### src/rtl/solver_scheduler_if.sv
// Job-header, limb-beat and result streams between a job source and solver_scheduler.
// The master side offers jobs and limb beats and consumes results; the slave side is the scheduler.
interface solver_scheduler_if #(
  parameter int unsigned LIMB_INDEX_BITS = 6,
  parameter int unsigned ITER_BITS       = 16,
  parameter int unsigned TAG_BITS        = 16,
  parameter int unsigned SEL_BITS        = 2
);
  logic                       job_valid;
  logic                       job_ready;
  logic [TAG_BITS-1:0]        job_tag;
  logic [LIMB_INDEX_BITS-1:0] job_num_limbs;
  logic [ITER_BITS-1:0]       job_iter_lim;
  logic                       limb_valid;
  logic                       limb_ready;
  logic                       res_valid;
  logic                       res_ready;
  logic [TAG_BITS-1:0]        res_tag;
  logic [ITER_BITS-1:0]       res_iter;
  logic [SEL_BITS-1:0]        res_solver;

  modport master (
    output job_valid, job_tag, job_num_limbs, job_iter_lim, limb_valid, res_ready,
    input  job_ready, limb_ready, res_valid, res_tag, res_iter, res_solver
  );

  modport slave (
    input  job_valid, job_tag, job_num_limbs, job_iter_lim, limb_valid, res_ready,
    output job_ready, limb_ready, res_valid, res_tag, res_iter, res_solver
  );
endinterface

### src/rtl/solver_scheduler.sv
// Dispatches point jobs to the lowest idle solver core and returns results round-robin.
// Limb data itself is broadcast elsewhere; this block drives only per-core strobes, config and start.
module solver_scheduler #(
  parameter int unsigned NUM_SOLVERS     = 4,
  parameter int unsigned LIMB_INDEX_BITS = 6,
  parameter int unsigned ITER_BITS       = 16,
  parameter int unsigned TAG_BITS        = 16,
  parameter int unsigned SEL_BITS        = (NUM_SOLVERS > 1) ? $clog2(NUM_SOLVERS) : 1
) (
  input  logic                             clock,
  input  logic                             reset,
  solver_scheduler_if.slave                bus,
  output logic [NUM_SOLVERS-1:0]           slv_wr_real_en,
  output logic [NUM_SOLVERS-1:0]           slv_wr_imag_en,
  output logic [LIMB_INDEX_BITS-1:0]       slv_wr_ind,
  output logic [NUM_SOLVERS-1:0]           slv_wr_num_limbs_en,
  output logic [NUM_SOLVERS-1:0]           slv_wr_iter_lim_en,
  output logic [LIMB_INDEX_BITS-1:0]       slv_num_limbs,
  output logic [ITER_BITS-1:0]             slv_iter_lim,
  output logic [NUM_SOLVERS-1:0]           slv_start,
  input  logic [NUM_SOLVERS-1:0]           slv_out_ready,
  input  logic [NUM_SOLVERS*ITER_BITS-1:0] slv_iter_count
);

  localparam int unsigned LAST_SEL = NUM_SOLVERS - 1;

  typedef enum logic [2:0] {
    S_IDLE,
    S_LOAD_RE,
    S_LOAD_IM,
    S_CONFIG,
    S_START
  } state_t;

  state_t                     state_q, state_d;
  logic [SEL_BITS-1:0]        sel_q;
  logic [LIMB_INDEX_BITS-1:0] num_limbs_q;
  logic [LIMB_INDEX_BITS-1:0] cnt_q;
  logic [ITER_BITS-1:0]       iter_lim_q;
  logic [TAG_BITS-1:0]        tag_q [NUM_SOLVERS];
  logic [NUM_SOLVERS-1:0]     busy_q;
  logic [NUM_SOLVERS-1:0]     armed_q;
  logic [SEL_BITS-1:0]        rr_q;

  logic                       res_valid_q;
  logic [TAG_BITS-1:0]        res_tag_q;
  logic [ITER_BITS-1:0]       res_iter_q;
  logic [SEL_BITS-1:0]        res_solver_q;

  logic                       any_free;
  logic [SEL_BITS-1:0]        free_sel;
  logic [NUM_SOLVERS-1:0]     sel_oh;
  logic                       accept;
  logic                       beat;
  logic                       last_beat;

  logic [NUM_SOLVERS-1:0]     done;
  logic                       cap_any;
  logic                       cap_fire;
  logic [SEL_BITS-1:0]        cap_sel;
  logic [SEL_BITS-1:0]        scan_idx;
  logic [NUM_SOLVERS-1:0]     cap_oh;
  logic [SEL_BITS-1:0]        rr_next;
  logic [ITER_BITS-1:0]       iter_arr [NUM_SOLVERS];

  // Lowest-indexed idle core
  always_comb begin
    any_free = ~&busy_q;
    free_sel = '0;
    for (int k = int'(NUM_SOLVERS) - 1; k >= 0; k--) begin
      if (!busy_q[k]) free_sel = SEL_BITS'(k);
    end
  end

  assign sel_oh    = NUM_SOLVERS'(1) << sel_q;
  assign last_beat = (cnt_q == num_limbs_q - LIMB_INDEX_BITS'(1));

  // Dispatch FSM: next state and per-state strobes
  always_comb begin
    state_d             = state_q;
    accept              = 1'b0;
    beat                = 1'b0;
    bus.job_ready       = 1'b0;
    bus.limb_ready      = 1'b0;
    slv_wr_real_en      = '0;
    slv_wr_imag_en      = '0;
    slv_wr_ind          = '0;
    slv_wr_num_limbs_en = '0;
    slv_wr_iter_lim_en  = '0;
    slv_num_limbs       = '0;
    slv_iter_lim        = '0;
    slv_start           = '0;
    unique case (state_q)
      S_IDLE: begin
        bus.job_ready = any_free;
        if (bus.job_valid && any_free) begin
          accept  = 1'b1;
          state_d = (bus.job_num_limbs == '0) ? S_CONFIG : S_LOAD_RE;
        end
      end
      S_LOAD_RE: begin
        bus.limb_ready = 1'b1;
        slv_wr_ind     = cnt_q;
        beat           = bus.limb_valid;
        slv_wr_real_en = bus.limb_valid ? sel_oh : '0;
        if (beat && last_beat) state_d = S_LOAD_IM;
      end
      S_LOAD_IM: begin
        bus.limb_ready = 1'b1;
        slv_wr_ind     = cnt_q;
        beat           = bus.limb_valid;
        slv_wr_imag_en = bus.limb_valid ? sel_oh : '0;
        if (beat && last_beat) state_d = S_CONFIG;
      end
      // The core samples its limb count on the start cycle, so config lands one cycle earlier.
      S_CONFIG: begin
        slv_wr_num_limbs_en = sel_oh;
        slv_wr_iter_lim_en  = sel_oh;
        slv_num_limbs       = num_limbs_q;
        slv_iter_lim        = iter_lim_q;
        state_d             = S_START;
      end
      S_START: begin
        slv_start = sel_oh;
        state_d   = S_IDLE;
      end
      default: state_d = S_IDLE;
    endcase
  end

  always_ff @(posedge clock or posedge reset) begin
    if (reset) state_q <= S_IDLE;
    else       state_q <= state_d;
  end

  // Latched job header and beat counter
  always_ff @(posedge clock or posedge reset) begin
    if (reset) begin
      sel_q       <= '0;
      num_limbs_q <= '0;
      iter_lim_q  <= '0;
      cnt_q       <= '0;
    end else if (accept) begin
      sel_q       <= free_sel;
      num_limbs_q <= bus.job_num_limbs;
      iter_lim_q  <= bus.job_iter_lim;
      cnt_q       <= '0;
    end else if (beat) begin
      cnt_q <= last_beat ? '0 : cnt_q + LIMB_INDEX_BITS'(1);
    end
  end

  always_ff @(posedge clock or posedge reset) begin
    if (reset) begin
      for (int k = 0; k < int'(NUM_SOLVERS); k++) tag_q[k] <= '0;
    end else if (accept) begin
      tag_q[free_sel] <= bus.job_tag;
    end
  end

  always_comb begin
    for (int k = 0; k < int'(NUM_SOLVERS); k++) begin
      iter_arr[k] = slv_iter_count[k*ITER_BITS +: ITER_BITS];
    end
  end

  // Armed masks a done level left over from the core's previous job until it is restarted.
  always_comb begin
    done     = armed_q & slv_out_ready;
    cap_any  = |done;
    cap_sel  = '0;
    scan_idx = '0;
    for (int off = int'(NUM_SOLVERS) - 1; off >= 0; off--) begin
      scan_idx = SEL_BITS'((int'(rr_q) + off) % int'(NUM_SOLVERS));
      if (done[scan_idx]) cap_sel = scan_idx;
    end
    cap_fire = cap_any && (!res_valid_q || bus.res_ready);
    cap_oh   = cap_fire ? (NUM_SOLVERS'(1) << cap_sel) : '0;
    rr_next  = (cap_sel == SEL_BITS'(LAST_SEL)) ? '0 : cap_sel + SEL_BITS'(1);
  end

  always_ff @(posedge clock or posedge reset) begin
    if (reset) begin
      busy_q  <= '0;
      armed_q <= '0;
    end else begin
      busy_q  <= (busy_q  | slv_start) & ~cap_oh;
      armed_q <= (armed_q | slv_start) & ~cap_oh;
    end
  end

  // Result register; held stable while the consumer stalls
  always_ff @(posedge clock or posedge reset) begin
    if (reset) begin
      res_valid_q  <= 1'b0;
      res_tag_q    <= '0;
      res_iter_q   <= '0;
      res_solver_q <= '0;
      rr_q         <= '0;
    end else if (cap_fire) begin
      res_valid_q  <= 1'b1;
      res_tag_q    <= tag_q[cap_sel];
      res_iter_q   <= iter_arr[cap_sel];
      res_solver_q <= cap_sel;
      rr_q         <= rr_next;
    end else if (bus.res_ready) begin
      res_valid_q  <= 1'b0;
    end
  end

  assign bus.res_valid  = res_valid_q;
  assign bus.res_tag    = res_tag_q;
  assign bus.res_iter   = res_iter_q;
  assign bus.res_solver = res_solver_q;

endmodule

### src/flat_wrapper.sv
// flat-port wrapper written by rule: the top's interface ports become plain ports
module solver_scheduler_flat 
#(
  parameter int unsigned NUM_SOLVERS     = 4,
  parameter int unsigned LIMB_INDEX_BITS = 6,
  parameter int unsigned ITER_BITS       = 16,
  parameter int unsigned TAG_BITS        = 16,
  parameter int unsigned SEL_BITS        = (NUM_SOLVERS > 1) ? $clog2(NUM_SOLVERS) : 1
)
  (clock, reset, slv_wr_real_en, slv_wr_imag_en, slv_wr_ind, slv_wr_num_limbs_en, slv_wr_iter_lim_en, slv_num_limbs, slv_iter_lim, slv_start, slv_out_ready, slv_iter_count, bus_job_valid, bus_job_tag, bus_job_num_limbs, bus_job_iter_lim, bus_limb_valid, bus_res_ready, bus_job_ready, bus_limb_ready, bus_res_valid, bus_res_tag, bus_res_iter, bus_res_solver);
  solver_scheduler_if #(.LIMB_INDEX_BITS(LIMB_INDEX_BITS), .ITER_BITS(ITER_BITS), .TAG_BITS(TAG_BITS), .SEL_BITS(SEL_BITS)) bus_i ();
  input  logic clock;
  input  logic reset;
  output logic [NUM_SOLVERS-1:0] slv_wr_real_en;
  output logic [NUM_SOLVERS-1:0] slv_wr_imag_en;
  output logic [LIMB_INDEX_BITS-1:0] slv_wr_ind;
  output logic [NUM_SOLVERS-1:0] slv_wr_num_limbs_en;
  output logic [NUM_SOLVERS-1:0] slv_wr_iter_lim_en;
  output logic [LIMB_INDEX_BITS-1:0] slv_num_limbs;
  output logic [ITER_BITS-1:0] slv_iter_lim;
  output logic [NUM_SOLVERS-1:0] slv_start;
  input  logic [NUM_SOLVERS-1:0] slv_out_ready;
  input  logic [NUM_SOLVERS*ITER_BITS-1:0] slv_iter_count;
  input wire logic [$bits(bus_i.job_valid)-1:0] bus_job_valid;
  input wire logic [$bits(bus_i.job_tag)-1:0] bus_job_tag;
  input wire logic [$bits(bus_i.job_num_limbs)-1:0] bus_job_num_limbs;
  input wire logic [$bits(bus_i.job_iter_lim)-1:0] bus_job_iter_lim;
  input wire logic [$bits(bus_i.limb_valid)-1:0] bus_limb_valid;
  input wire logic [$bits(bus_i.res_ready)-1:0] bus_res_ready;
  output wire logic [$bits(bus_i.job_ready)-1:0] bus_job_ready;
  output wire logic [$bits(bus_i.limb_ready)-1:0] bus_limb_ready;
  output wire logic [$bits(bus_i.res_valid)-1:0] bus_res_valid;
  output wire logic [$bits(bus_i.res_tag)-1:0] bus_res_tag;
  output wire logic [$bits(bus_i.res_iter)-1:0] bus_res_iter;
  output wire logic [$bits(bus_i.res_solver)-1:0] bus_res_solver;
  assign bus_i.job_valid = bus_job_valid;
  assign bus_i.job_tag = bus_job_tag;
  assign bus_i.job_num_limbs = bus_job_num_limbs;
  assign bus_i.job_iter_lim = bus_job_iter_lim;
  assign bus_i.limb_valid = bus_limb_valid;
  assign bus_i.res_ready = bus_res_ready;
  assign bus_job_ready = bus_i.job_ready;
  assign bus_limb_ready = bus_i.limb_ready;
  assign bus_res_valid = bus_i.res_valid;
  assign bus_res_tag = bus_i.res_tag;
  assign bus_res_iter = bus_i.res_iter;
  assign bus_res_solver = bus_i.res_solver;
  solver_scheduler #(.NUM_SOLVERS(NUM_SOLVERS), .LIMB_INDEX_BITS(LIMB_INDEX_BITS), .ITER_BITS(ITER_BITS), .TAG_BITS(TAG_BITS), .SEL_BITS(SEL_BITS)) u_core (.clock(clock), .reset(reset), .bus(bus_i), .slv_wr_real_en(slv_wr_real_en), .slv_wr_imag_en(slv_wr_imag_en), .slv_wr_ind(slv_wr_ind), .slv_wr_num_limbs_en(slv_wr_num_limbs_en), .slv_wr_iter_lim_en(slv_wr_iter_lim_en), .slv_num_limbs(slv_num_limbs), .slv_iter_lim(slv_iter_lim), .slv_start(slv_start), .slv_out_ready(slv_out_ready), .slv_iter_count(slv_iter_count));
endmodule
### config.mk
export PLATFORM = ihp-sg13g2
export DESIGN_NAME = solver_scheduler_flat
export DESIGN_NICKNAME = d
export VERILOG_FILES = /design/src/rtl/solver_scheduler_if.sv /design/src/rtl/solver_scheduler.sv /design/src/flat_wrapper.sv
export SDC_FILE = /design/constraint.sdc
export NUM_CORES = 1
export LEC_CHECK = 0
export BUFFER_PORTS_ARGS = -buffer_cell sg13g2_buf_2
export CORE_MARGIN = 25
export CORE_UTILIZATION = 49
export DETAILED_ROUTE_END_ITERATION = 8
export PLACE_DENSITY = 0.79
export SYNTH_ARGS = -nofsm -noshare
export SYNTH_HDL_FRONTEND = slang
export SYNTH_SLANG_ARGS = --single-unit
### constraint.sdc
create_clock -name clock -period 2.94 [get_ports clock]
set_input_delay 0.441 -clock clock [delete_from_list [all_inputs] [get_ports clock]]
set_output_delay 0.441 -clock clock [all_outputs]
set_load 0.01 [all_outputs]
==> load_flow_metrics.sql, run 1 <==
INSERT INTO impl_metrics (metric_group, metric, value, unit) VALUES
('finish', 'area_of_combinational_cells_with_multiple_inputs', '5000', 'um^2'),
('clock_network', 'tritoncts_num_sinks', '142', ''),
('outcome', 'violations', 'max-fanout violations', ''),
('sta', 'fmax', '0.528', 'GHz'),
('floorplanning', 'nWellTaps', '0', ''),
('clock_network', 'postCtsSetupRepairBufs', '0', ''),
('global_routing', 'antenna_found_initial', '0', ''),
('critical_path', 'cp.arrival', '1.45', 'ns'),
('floorplanning', 'floorplan.initialDensity', '0.500', ''),
('synth', 'post_synth.cell_area_avg', '20.3', 'um^2'),
('routing', 'detail_route.first_pass.iterations', '4', ''),
('finish', 'area_growth', '25.6', '%'),
('outcome', 'status', 'finished, violations left', ''),
('finish', 'antenna_cells', '0', ''),
('global_routing', 'number_of_global_route_vias_before_repair', '5944', ''),
('finish', 'num-nets-final', '998', ''),
('floorplanning', 'coreArea', '25500', 'um^2'),
('sta', 'setup_ws', '1.05', 'ns'),
('routing', 'drc', '0', ''),
('sta', 'setup-violations-final', '0', ''),
('clock_network', 'maximum_clock_insertion_buffer_count', '3', ''),
('place', 'io_buffer_count', '195', ''),
('sta', 'worst_case_clock_skew', '0.00728', 'ns'),
('place', 'pre_cts_ws', '0.970', 'ns'),
('sta', 'slew_margin_rel', '0.844', ''),
('floorplanning', 'die_height', '211', 'um'),
('clock_network', 'cts.htree.levels', '5', ''),
('synth', 'number_of_standard_cells_after_synthesis', '630', ''),
('critical_path', 'worst_path_max_delay_cell', 'sg13g2_dfrbpq_1', ''),
('routing', 'dr.first_iter.drc_count', '330', ''),
('place', 'gp_congestion', '0.588', ''),
('finish', 'final_core_util', '0.628', ''),
('sta', 'hold_viol', '0', ''),
('sta', 'rsz0062_at_grt', 'false', ''),
('synth', 'synth_seq_cells', '142', ''),
('synth', 'post_synthesis_sequential_area_ratio', '0.545', ''),
('sta', 'tightest_slew', '0.392', 'ns'),
('sta', 'fin_tns_setup', '0', 'ns'),
('power', 'ir_worst_vdd', '5.99', 'mV'),
('routing', 'vias', '5547', ''),
('floorplanning', 'chipWidth', '211', 'um'),
('critical_path', 'path_class', 'reg2out', ''),
('sta', 'fanout_violations', '1', ''),
('clock_network', 'cts_tree', 'done', ''),
('clock_network', 'root_buffer', 'sg13g2_buf_8', ''),
('global_routing', 'grt_start_max_net_pins', '17', ''),
('global_routing', 'first_pass_grt_wire_length', '43.5', 'mm'),
('synth', 'synth.lib_cells_used.distinct', '34', ''),
('critical_path', 'timing.critical_path.fanout_max', '8', ''),
('critical_path', 'end_kind', 'output pin', ''),
('finish', 'final.fill_count', '1221', ''),
('finish', 'regArea', '6960', 'um^2'),
('floorplanning', 'io_pins', '196', ''),
('clock_network', 'cts-buffers-inserted', '49', ''),
('power', 'pwr_per_cell_area', '496', 'nW/um^2'),
('finish', 'final_layout_size_suffix_gt1_frac', '0.284', ''),
('synth', 'yosysWarningCount', '1', ''),
('power', 'static-leakage-power', '0.726', 'uW'),
('job', 'cap_viol_max_count', '0', ''),
('critical_path', 'required', '2.50', 'ns'),
('place', 'place.detailed.hpwl', '22.5', 'mm'),
('floorplanning', 'floorplan.die_area', '44700', 'um^2'),
('routing', 'route.detailed.wl_per_inst', '32.1', 'um'),
('synth', 'syn_area', '12800', 'um^2'),
('routing', 'finalWirelength', '28.8', 'mm'),
('clock_network', 'clk_pin_slew', '0.03', 'ns'),
('clock_network', 'clk_latency', '0.37', 'ns'),
('sta', 'final-max-slew-violation-count', '0', ''),
('floorplanning', 'placementRows', '42', ''),
('critical_path', 'worst_setup_path_start_kind', 'flip-flop', ''),
('sta', 'fin_crit_sh', '0.644', '');
==> layout make-up <==
type / instances / area share
sequential: 142 / 0.434
multi-input combinational: 389 / 0.312
timing repair buffer: 260 / 0.140
clock buffer: 49 / 0.0938
inverter: 45 / 0.0154
clock inverter: 14 / 0.00475
==> state kept, by name, indices dropped and copies added (netlist names), 4 cells and up <==
name and count:
u_core.busy_q 4, u_core.armed_q 4, u_core.bus.res_iter 16, u_core.num_limbs_q 6, u_core.cnt_q 6, u_core.tag_q 64
u_core.bus.res_tag 16, u_core.iter_lim_q 16
==> cells in the mapped netlist, types with 3 or more instances <==
library cell | count | area [um^2]
sg13g2_mux2_1 | 118 | 2140
sg13g2_dfrbpq_1 | 142 | 6960
sg13g2_nand3_1 | 7 | 63.5
sg13g2_inv_1 | 45 | 245
sg13g2_a221oi_1 | 29 | 421
sg13g2_buf_2 | 17 | 154
sg13g2_nor4_1 | 6 | 65.3
sg13g2_nand2_1 | 46 | 334
sg13g2_or3_1 | 3 | 38.1
sg13g2_and3_2 | 3 | 38.1
sg13g2_buf_8 | 4 | 94.3
sg13g2_or2_1 | 6 | 54.4
sg13g2_buf_1 | 24 | 174
sg13g2_a22oi_1 | 32 | 347
sg13g2_xnor2_1 | 5 | 72.6
sg13g2_nor2_1 | 20 | 145
sg13g2_and2_1 | 31 | 281
sg13g2_a21oi_1 | 11 | 99.8
sg13g2_nand2b_1 | 7 | 63.5
sg13g2_nor2b_1 | 11 | 99.8
sg13g2_mux4_1 | 6 | 229
sg13g2_o21ai_1 | 21 | 191
sg13g2_buf_4 | 9 | 131
sg13g2_nor3_1 | 12 | 109
==> power by group <==
part | switching (uW) | internal (uW) | total (uW)
registers | 280 | 3550 | 3840
logic | 876 | 908 | 1780
clock network | 697 | 1620 | 2320
total | 1850 | 6090 | 7940
==> routing by layer <==
metal / routed length, um / vias up / global-route usage
Metal4: 1000 / 0 / 0.00352
Metal2: 15800 / 2560 / 0.221
Metal1: - / 2871 / -
Metal5: 0 / - / 0
Metal3: 12000 / 116 / 0.127
==> worst paths after layout <==
| kind | slack [ns] | end | depth (start not counted) | startpoint |
|---|---|---|---|---|
| worst min register to register | 0.30 | u_core.bus.res_tag[1] | 2 | u_core.bus.res_tag[1] |
| worst max-delay path | 1.05 | slv_iter_lim[9] | 6 | u_core.state_q[1] |
| worst max register to register | 1.17 | u_core.tag_q[1] | 8 | u_core.busy_q[3] |
| max in group asynchronous | 1.79 | u_core.tag_q[31] | 5 | reset |
| min in group asynchronous | 0.37 | u_core.tag_q[44] | 2 | reset |
| worst min-delay path | 0.25 | u_core.num_limbs_q[1] | 3 | bus_job_num_limbs[1] |
==> cells in the final DEF (no fill, tap or decap), drive strengths merged, types with 11 or more instances in the layout <==
cell / n
buf: 309
dfrbpq: 142
mux2: 118
inv: 59
nand2: 48
a22oi: 32
and2: 31
a221oi: 29
nor2: 22
o21ai: 21
nor3: 13
a21oi: 11
nor2b: 11
==> worst reg2reg max path, stage by stage, from the launching register on <==
cell and delay [ns]:
sg13g2_dfrbpq_1 0.20, sg13g2_nand4_1 0.10, sg13g2_nand2_2 0.09, sg13g2_nor4_2 0.21, sg13g2_nand3_1 0.20, sg13g2_nor3_2 0.13, sg13g2_buf_1 0.23, sg13g2_buf_1 0.27
sg13g2_mux2_1 0.21
==> per-stage QoR <==
stage | area (um^2) | std cells
after global routing | 16000 | 899
after detailed placement | 14400 | 836
after floorplan | 12800 | 630
final | 16000 | 899
after CTS | 16000 | 899
after global placement | 14400 | 836
==> cells by family (layout without fill, tap and decap cells) <==
| kind of cell | after synthesis | count (layout) | share of synthesized area |
|---|---|---|---|
| AOI/OAI and AO/OA | 95 | 95 | 0.0850 |
| and+or+nand+nor | 163 | 163 | 0.113 |
| muxes | 124 | 124 | 0.186 |
| DFF | 142 | 142 | 0.545 |
| buffers and inverters | 99 | 368 | 0.0626 |
| xor gates and xnor gates | 7 | 7 | 0.00796 |
(Power assumes the default switching activity.)
==> run 2, diff against run 1 <==
Settings changed: CORE_UTILIZATION 49 to 54, PLACE_DENSITY 0.79 to 0.82.
Clock period 2.94 ns to 1.9 ns, I/O delays scaled along.
==> run 2 against run 1 <==
Compared with the run above: the flow still finishes with violations (max-fanout violations); global-route usage is 1.2 points higher; final area up 1.1%; critical path depth did not move; largest cell class unchanged; clock power grew 55%; non-clock buffer count is 16 higher; die area decreased by 7.1%; cell count rose by 1.8%; flip-flop and latch count is the same; setup slack worse by 0.89 ns; critical path type unchanged; register-to-register slack lost 0.88 ns; utilization rose by 7.2 points; clock-buffer cell count did not move.
==> load_flow_metrics.sql, run 2 (synthesis results as in run 1) <==
INSERT INTO impl_metrics (metric_group, metric, value, unit) VALUES
('outcome', 'status', 'finished, violations left', ''),
('outcome', 'violations', 'max-fanout violations', ''),
('clock_network', 'tritoncts_num_sinks', '142', ''),
('job', 'cap_viol_max_count', '0', ''),
('clock_network', 'cts.htree.levels', '5', ''),
('critical_path', 'reg2reg_to', 'u_core.bus.res_iter[14]', ''),
('finish', 'final_layout_size_suffix_gt1_frac', '0.295', ''),
('critical_path', 'worst_setup_path_start_kind', 'flip-flop', ''),
('finish', 'layout.cells.most_common', 'sg13g2_buf_2', ''),
('floorplanning', 'coreArea', '23200', 'um^2'),
('finish', 'area_growth', '27.1', '%'),
('clock_network', 'post_cts_resize_count', '0', ''),
('power', 'power_frac_clock', '0.289', ''),
('sta', 'setup-violations-final', '0', ''),
('power', 'static-leakage-power', '0.571', 'uW'),
('critical_path', 'timing.critical_path.fanout_max', '8', ''),
('critical_path', 'end_kind', 'output pin', ''),
('critical_path', 'path_class', 'reg2out', ''),
('finish', 'num-nets-final', '1014', ''),
('clock_network', 'maximum_clock_insertion_buffer_count', '3', ''),
('floorplanning', 'floorplan.initialDensity', '0.551', ''),
('power', 'finalPower', '12500', 'uW'),
('routing', 'detail_route.vias_per_cell', '6.54', ''),
('clock_network', 'clk_latency', '0.37', 'ns'),
('power', 'seqPwrFrac', '0.478', ''),
('clock_network', 'cts-buffers-inserted', '49', ''),
('routing', 'detail_route.first_pass.iterations', '4', ''),
('clock_network', 'holdBufCountCts', '0', ''),
('critical_path', 'worst_path_max_delay_cell', 'sg13g2_or2_1', ''),
('place', 'io_buffer_count', '195', ''),
('floorplanning', 'placementRows', '40', ''),
('finish', 'register_with_the_highest_flop_count', 'u_core.tag_q', ''),
('sta', 'fmax', '0.573', 'GHz'),
('sta', 'fanout_violations', '1', ''),
('hold_path', 'holdCritStartpoint', 'bus_job_num_limbs[1]', ''),
('power', 'pwr_per_cell_area', '769', 'nW/um^2'),
('finish', 'number_of_flip_flops_under_the_largest_register_name', '64', ''),
('global_routing', 'first_pass_grt_wire_length', '46.0', 'mm'),
('routing', 'route.layer.metal2.wl', '17.3', 'mm'),
('routing', 'detail-route-antenna-nets', '0', ''),
('floorplanning', 'die_height', '204', 'um'),
('power', 'p_int', '9480', 'uW'),
('critical_path', 'rrSetupSlack', '0.29', 'ns'),
('floorplanning', 'nWellTaps', '0', ''),
('routing', 'dr.first_iter.drc_count', '435', ''),
('floorplanning', 'floorplan.die_area', '41500', 'um^2'),
('floorplanning', 'io_pins', '196', ''),
('routing', 'detailroute.wirelength.metal4', '1.47', 'mm'),
('hold_path', 'hold_depth', '3', ''),
('sta', 'final-max-slew-violation-count', '0', ''),
('place', 'place.detailed.hpwl', '23.8', 'mm'),
('routing', 'drc', '0', ''),
('routing', 'finalWirelength', '30.6', 'mm'),
('floorplanning', 'chipWidth', '204', 'um'),
('sta', 'tightest_slew', '0.431', 'ns'),
('power', 'ir_worst_vdd', '11.8', 'mV'),
('finish', 'layout_common_cells', 'sg13g2_buf_2, sg13g2_dfrbpq_1, sg13g2_mux2_1', ''),
('power', 'net_switching_share_of_the_total_power', '0.239', ''),
('power', 'combinational_power_share', '0.234', ''),
('routing', 'vias', '5987', ''),
('sta', 'period_minus_slack', '1.75', 'ns'),
('critical_path', 'crit_chain', 'buf_1 -> or2_1 -> inv_1 -> buf_1 -> and2_1 -> buf_2', ''),
('sta', 'worst_case_clock_skew', '0.00628', 'ns'),
('global_routing', 'number_of_global_route_vias_before_repair', '6074', ''),
('global_routing', 'antenna_found_initial', '0', ''),
('critical_path', 'critical_path.max_stage_delay', '0.21', 'ns'),
('sta', 'fin_tns_setup', '0', 'ns'),
('critical_path', 'critical_path.most_common_cell', 'sg13g2_buf_1', ''),
('hold_path', 'timing.hold.worst_endpoint', 'u_core.num_limbs_q[1]', ''),
('clock_network', 'clk_pin_slew', '0.02', 'ns'),
('finish', 'antenna_cells', '0', ''),
('clock_network', 'postCtsSetupRepairBufs', '0', ''),
('clock_network', 'cts_tree', 'done', ''),
('routing', 'highest_layer', 'Metal4', ''),
('critical_path', 'cp.arrival', '1.46', 'ns'),
('global_routing', 'groute.usage.overall', '0.0973', ''),
('sta', 'slew_margin_rel', '0.828', ''),
('sta', 'hold_viol', '0', ''),
('place', 'gp_congestion', '0.578', ''),
('sta', 'rsz0062_at_grt', 'false', ''),
('global_routing', 'grt_remaining_overflow', '0', ''),
('sta', 'fin_crit_sh', '0.919', ''),
('sta', 'hold_slack', '0.111', 'ns'),
('global_routing', 'grt_start_max_net_pins', '17', ''),
('critical_path', 'reg2reg_from', 'u_core.rr_q[1]', ''),
('hold_path', 'worst_hold_path_type', 'in2reg', ''),
('critical_path', 'required', '1.62', 'ns'),
('clock_network', 'root_buffer', 'sg13g2_buf_8', ''),
('routing', 'route.detailed.wl_per_inst', '33.5', 'um'),
('routing', 'wl_metal3', '11.8', 'mm'),
('critical_path', 'reg2reg_depth', '9', ''),
('power', 'total_switching_power', '2980', 'uW');
run 2: cell count changes in the layout (fill, tap and decap cells not counted), sizes merged:
cell / change
buf: +16
run 2: final cells by class:
cell class                 count  area (um^2)
clock buffer                  49         1500
clock inverter                14         76.2
fill                        1008         6940
inverter                      45          247
multi-input combinational    389         5000
sequential                   142         6960
timing repair buffer         276         2420
run 2: through the flow:
step                instances   util  instance area [um^2]  setup slack [ns]
global route              915  0.700                 16200            0.0337
CTS                       915  0.700                 16200             0.152
floorplan                 630      -                 12800             0.170
global placement          852  0.632                 14600             0.364
detailed placement        852  0.632                 14600             0.318
finish                    915  0.700                 16200             0.155
run 2: worst max path at each step:
| stage | start | end | slack [ns] |
|---|---|---|---|
| finish | u_core.state_q[2] | slv_iter_lim[0] | 0.15 |
| global route | u_core.state_q[2] | slv_iter_lim[8] | 0.03 |
| CTS | u_core.state_q[2] | slv_iter_lim[0] | 0.15 |
| detailed placement | slv_out_ready[1] | u_core.bus.res_tag[5] | 0.32 |
| global placement | slv_out_ready[1] | u_core.bus.res_tag[5] | 0.36 |
| floorplan | reset | u_core.armed_q[0] | 0.17 |
run 2: power by group through the flow:
stage          registers [uW]  clock network (uW)  logic, uW
2_1_floorplan            5880                   0       1920
3_3_place_gp             5930                   0       2760
3_5_place_dp             5980                   0       2850
4_1_cts                  5950                3610       2910
5_1_grt                  6030                3760       3170
6_report                 5950                3600       2910
run 2: worst max-delay path: cells and delay by family, from the launching register on:
kind,cells,cell delay [ns]
buf+inv,4,0.57
flops,1,0.20
simple gates,2,0.33
run 2: routing by layer:
| layer | GRT usage | vias up |
|---|---|---|
| Metal5 | 0 | - |
| Metal4 | 0.00411 | 0 |
| Metal3 | 0.134 | 235 |
| Metal2 | 0.266 | 2844 |
| Metal1 | - | 2908 |
==> run 3, diff against run 2 <==
Settings changed: CELL_PAD_IN_SITES_DETAIL_PLACEMENT set to 0, CELL_PAD_IN_SITES_GLOBAL_PLACEMENT set to 2, CORE_UTILIZATION 54 to 37, PLACE_DENSITY 0.82 to not set, PLACE_DENSITY_LB_ADDON set to 0.1.
==> run 3 against run 2 <==
Compared with the run above: the run still ends with max-fanout violations unresolved; maximum frequency grew 1.2%; via count shrank 6.5%; non-clock buffer count shrank 8; clock-buffer cell count is the same; cell count shrank 0.87%; flip-flop and latch count is the same; register-to-register slack gained 0.02 ns; setup slack gained 0.021 ns; hold slack lost 0.020 ns; critical endpoint is now slv_iter_lim[8]; largest cell class unchanged; highest routed layer unchanged.
==> load_flow_metrics.sql, run 3 (synthesis results as in run 1) <==
INSERT INTO impl_metrics (metric_group, metric, value, unit) VALUES
('global_routing', 'antenna_found_initial', '0', ''),
('critical_path', 'critPathTopFamily', 'buffers and inverters', ''),
('routing', 'route.detailed.wl_per_inst', '34.6', 'um'),
('critical_path', 'critical_path.max_stage_delay', '0.24', 'ns'),
('sta', 'worst_case_clock_skew', '0.00590', 'ns'),
('floorplanning', 'placementRows', '48', ''),
('finish', 'final_layout_size_suffix_gt1_frac', '0.295', ''),
('power', 'pwr_per_cell_area', '766', 'nW/um^2'),
('routing', 'wl_metal3', '15.2', 'mm'),
('floorplanning', 'floorplan.die_area', '55600', 'um^2'),
('finish', 'register_with_the_highest_flop_count', 'u_core.tag_q', ''),
('finish', 'num-nets-final', '1006', ''),
('floorplanning', 'io_pins', '196', ''),
('hold_path', 'worst_hold_path_type', 'in2reg', ''),
('sta', 'hold_viol', '0', ''),
('finish', 'final_core_util', '0.481', ''),
('power', 'static-leakage-power', '1.20', 'uW'),
('finish', 'regArea', '6960', 'um^2'),
('routing', 'vias', '5597', ''),
('floorplanning', 'nWellTaps', '0', ''),
('finish', 'final.fill_count', '1953', ''),
('routing', 'detailroute.wirelength.metal4', '167', 'um'),
('global_routing', 'groute.layer.metal2.usage', '0.174', ''),
('sta', 'fin_crit_sh', '0.908', ''),
('global_routing', 'top_usage_layer', 'Metal2', ''),
('sta', 'period_minus_slack', '1.72', 'ns'),
('floorplanning', 'die_height', '236', 'um'),
('routing', 'dr.first_iter.drc_count', '270', ''),
('hold_path', 'holdCritStartpoint', 'bus_job_num_limbs[1]', ''),
('finish', 'layout.cells.most_common', 'sg13g2_buf_2', ''),
('job', 'cap_viol_max_count', '0', ''),
('sta', 'fanout_violations', '1', ''),
('routing', 'finalWirelength', '31.4', 'mm'),
('finish', 'antenna_cells', '0', ''),
('critical_path', 'worst-path-buf-inv', '4', ''),
('clock_network', 'root_buffer', 'sg13g2_buf_8', ''),
('global_routing', 'grt_start_max_net_pins', '17', ''),
('global_routing', 'grt_remaining_overflow', '0', ''),
('critical_path', 'path_class', 'reg2out', ''),
('sta', 'slew_margin_rel', '0.835', ''),
('global_routing', 'gr-usage-metal4', '0', ''),
('finish', 'number_of_flip_flops_under_the_largest_register_name', '64', ''),
('critical_path', 'worst_path_max_delay_cell', 'sg13g2_or2_1', ''),
('place', 'io_buffer_count', '195', ''),
('routing', 'detail_route.vias_per_cell', '6.17', ''),
('place', 'detailed_place.area', '14500', 'um^2'),
('finish', 'layout_common_cells', 'sg13g2_buf_2, sg13g2_dfrbpq_1, sg13g2_mux2_1', ''),
('sta', 'hold_slack', '0.0904', 'ns'),
('floorplanning', 'floorplan.initialDensity', '0.381', ''),
('clock_network', 'maximum_clock_insertion_buffer_count', '3', ''),
('global_routing', 'groute.usage.overall', '0.0752', ''),
('critical_path', 'required', '1.62', 'ns'),
('critical_path', 'timing.critical_path.fanout_max', '8', ''),
('sta', 'fin_tns_setup', '0', 'ns'),
('critical_path', 'worst_setup_path_start_kind', 'flip-flop', ''),
('critical_path', 'cp.arrival', '1.44', 'ns'),
('floorplanning', 'coreArea', '33500', 'um^2'),
('clock_network', 'cts-buffers-inserted', '49', ''),
('sta', 'rsz0062_at_grt', 'false', ''),
('place', 'gp_congestion', '0.601', ''),
('sta', 'setup-violations-final', '0', ''),
('floorplanning', 'chipWidth', '236', 'um'),
('clock_network', 'clk_latency', '0.37', 'ns'),
('finish', 'area_growth', '26.4', '%'),
('critical_path', 'end_kind', 'output pin', ''),
('routing', 'detail_route.first_pass.iterations', '4', ''),
('sta', 'fmax', '0.580', 'GHz'),
('place', 'place.detailed.hpwl', '25.2', 'mm'),
('critical_path', 'crit_chain', 'buf_1 -> or2_1 -> inv_2 -> buf_1 -> and2_1 -> buf_2', ''),
('critical_path', 'worstSetupStartpoint', 'u_core.state_q[2]', ''),
('clock_network', 'cts.htree.levels', '5', ''),
('outcome', 'status', 'finished, violations left', ''),
('critical_path', 'critical_path.most_common_cell', 'sg13g2_buf_1', ''),
('outcome', 'violations', 'max-fanout violations', ''),
('clock_network', 'postCtsSetupRepairBufs', '0', ''),
('finish', 'design_area', '16100', 'um^2'),
('finish', 'layout.cells.non_filler', '907', ''),
('finish', 'area_of_combinational_cells_with_multiple_inputs', '5000', 'um^2'),
('global_routing', 'number_of_global_route_vias_before_repair', '6292', ''),
('routing', 'route.layer.metal2.wl', '16.0', 'mm'),
('routing', 'drc', '0', ''),
('sta', 'tightest_slew', '0.414', 'ns'),
('global_routing', 'use_metal3', '0.131', ''),
('place', 'numPlacedInstances', '844', ''),
('critical_path', 'reg2reg_from', 'u_core.busy_q[0]', ''),
('power', 'ir_worst_vdd', '16.1', 'mV'),
('clock_network', 'tritoncts_num_sinks', '142', ''),
('global_routing', 'first_pass_grt_wire_length', '46.7', 'mm'),
('clock_network', 'cts_tree', 'done', ''),
('clock_network', 'clk_pin_slew', '0.03', 'ns'),
('routing', 'detail-route-antenna-nets', '0', ''),
('sta', 'final-max-slew-violation-count', '0', '');
[run 3: changes by cell type in the layout (fill, tap and decap cells not counted)]
cell,before,now
sg13g2_buf_1,66,61
sg13g2_buf_2,206,205
sg13g2_buf_8,35,33
sg13g2_inv_1,58,57
sg13g2_inv_2,1,2
[run 3: repair_timing]
action | in CTS | in global routing
setup endpoints to repair | 0 | 16
hold buffers | 0 | 0
resized for setup | 0 | 1
[run 3: layer usage]
layer   share of wire  up-vias
Metal4         0.0053        0
Metal3           0.49       42
Metal5              0        -
Metal2           0.51     2679
Metal1              -     2876
[run 3: per-stage QoR]
stage | power (uW) | setup WS [ns]
after floorplan | 7800 | 0.170
after global placement | 8760 | 0.279
after detailed placement | 8810 | 0.252
after CTS | 12400 | 0.0548
after global routing | 13000 | 0.00416
final | 12400 | 0.175
[run 3: where the power goes]
part | total [uW] | internal [uW] | switching (uW)
logic | 2800 | 1430 | 1370
clock network | 3610 | 2520 | 1090
registers | 5940 | 5500 | 439
[run 3: final timing paths]
check                           cells past startpoint  slack (ns)                       end
min in group asynchronous                           2        0.22          u_core.tag_q[22]
worst max-delay path                                6        0.18           slv_iter_lim[8]
worst min-delay path                                3        0.09     u_core.num_limbs_q[1]
max in group asynchronous                           4        1.12     u_core.bus.res_tag[5]
worst max register to register                      7        0.31          u_core.tag_q[10]
worst min register to register                      2        0.28  u_core.bus.res_solver[0]
[run 3: area by class of cell]
class,instances,share of cell area
Inverter,45,0.0154
Timing Repair Buffer,268,0.145
Sequential cell,142,0.432
Clock buffer,49,0.0933
Clock inverter,14,0.00473
Multi-Input combinational cell,389,0.310
[run 3: worst register-to-register path: stages, from the launching register on]
cell             delay, ns
sg13g2_dfrbpq_1       0.20
sg13g2_nand4_1        0.11
sg13g2_nand2_2        0.10
sg13g2_nor4_2         0.18
sg13g2_nand3_1        0.22
sg13g2_nor3_2         0.16
sg13g2_buf_1          0.28
sg13g2_mux2_1         0.22
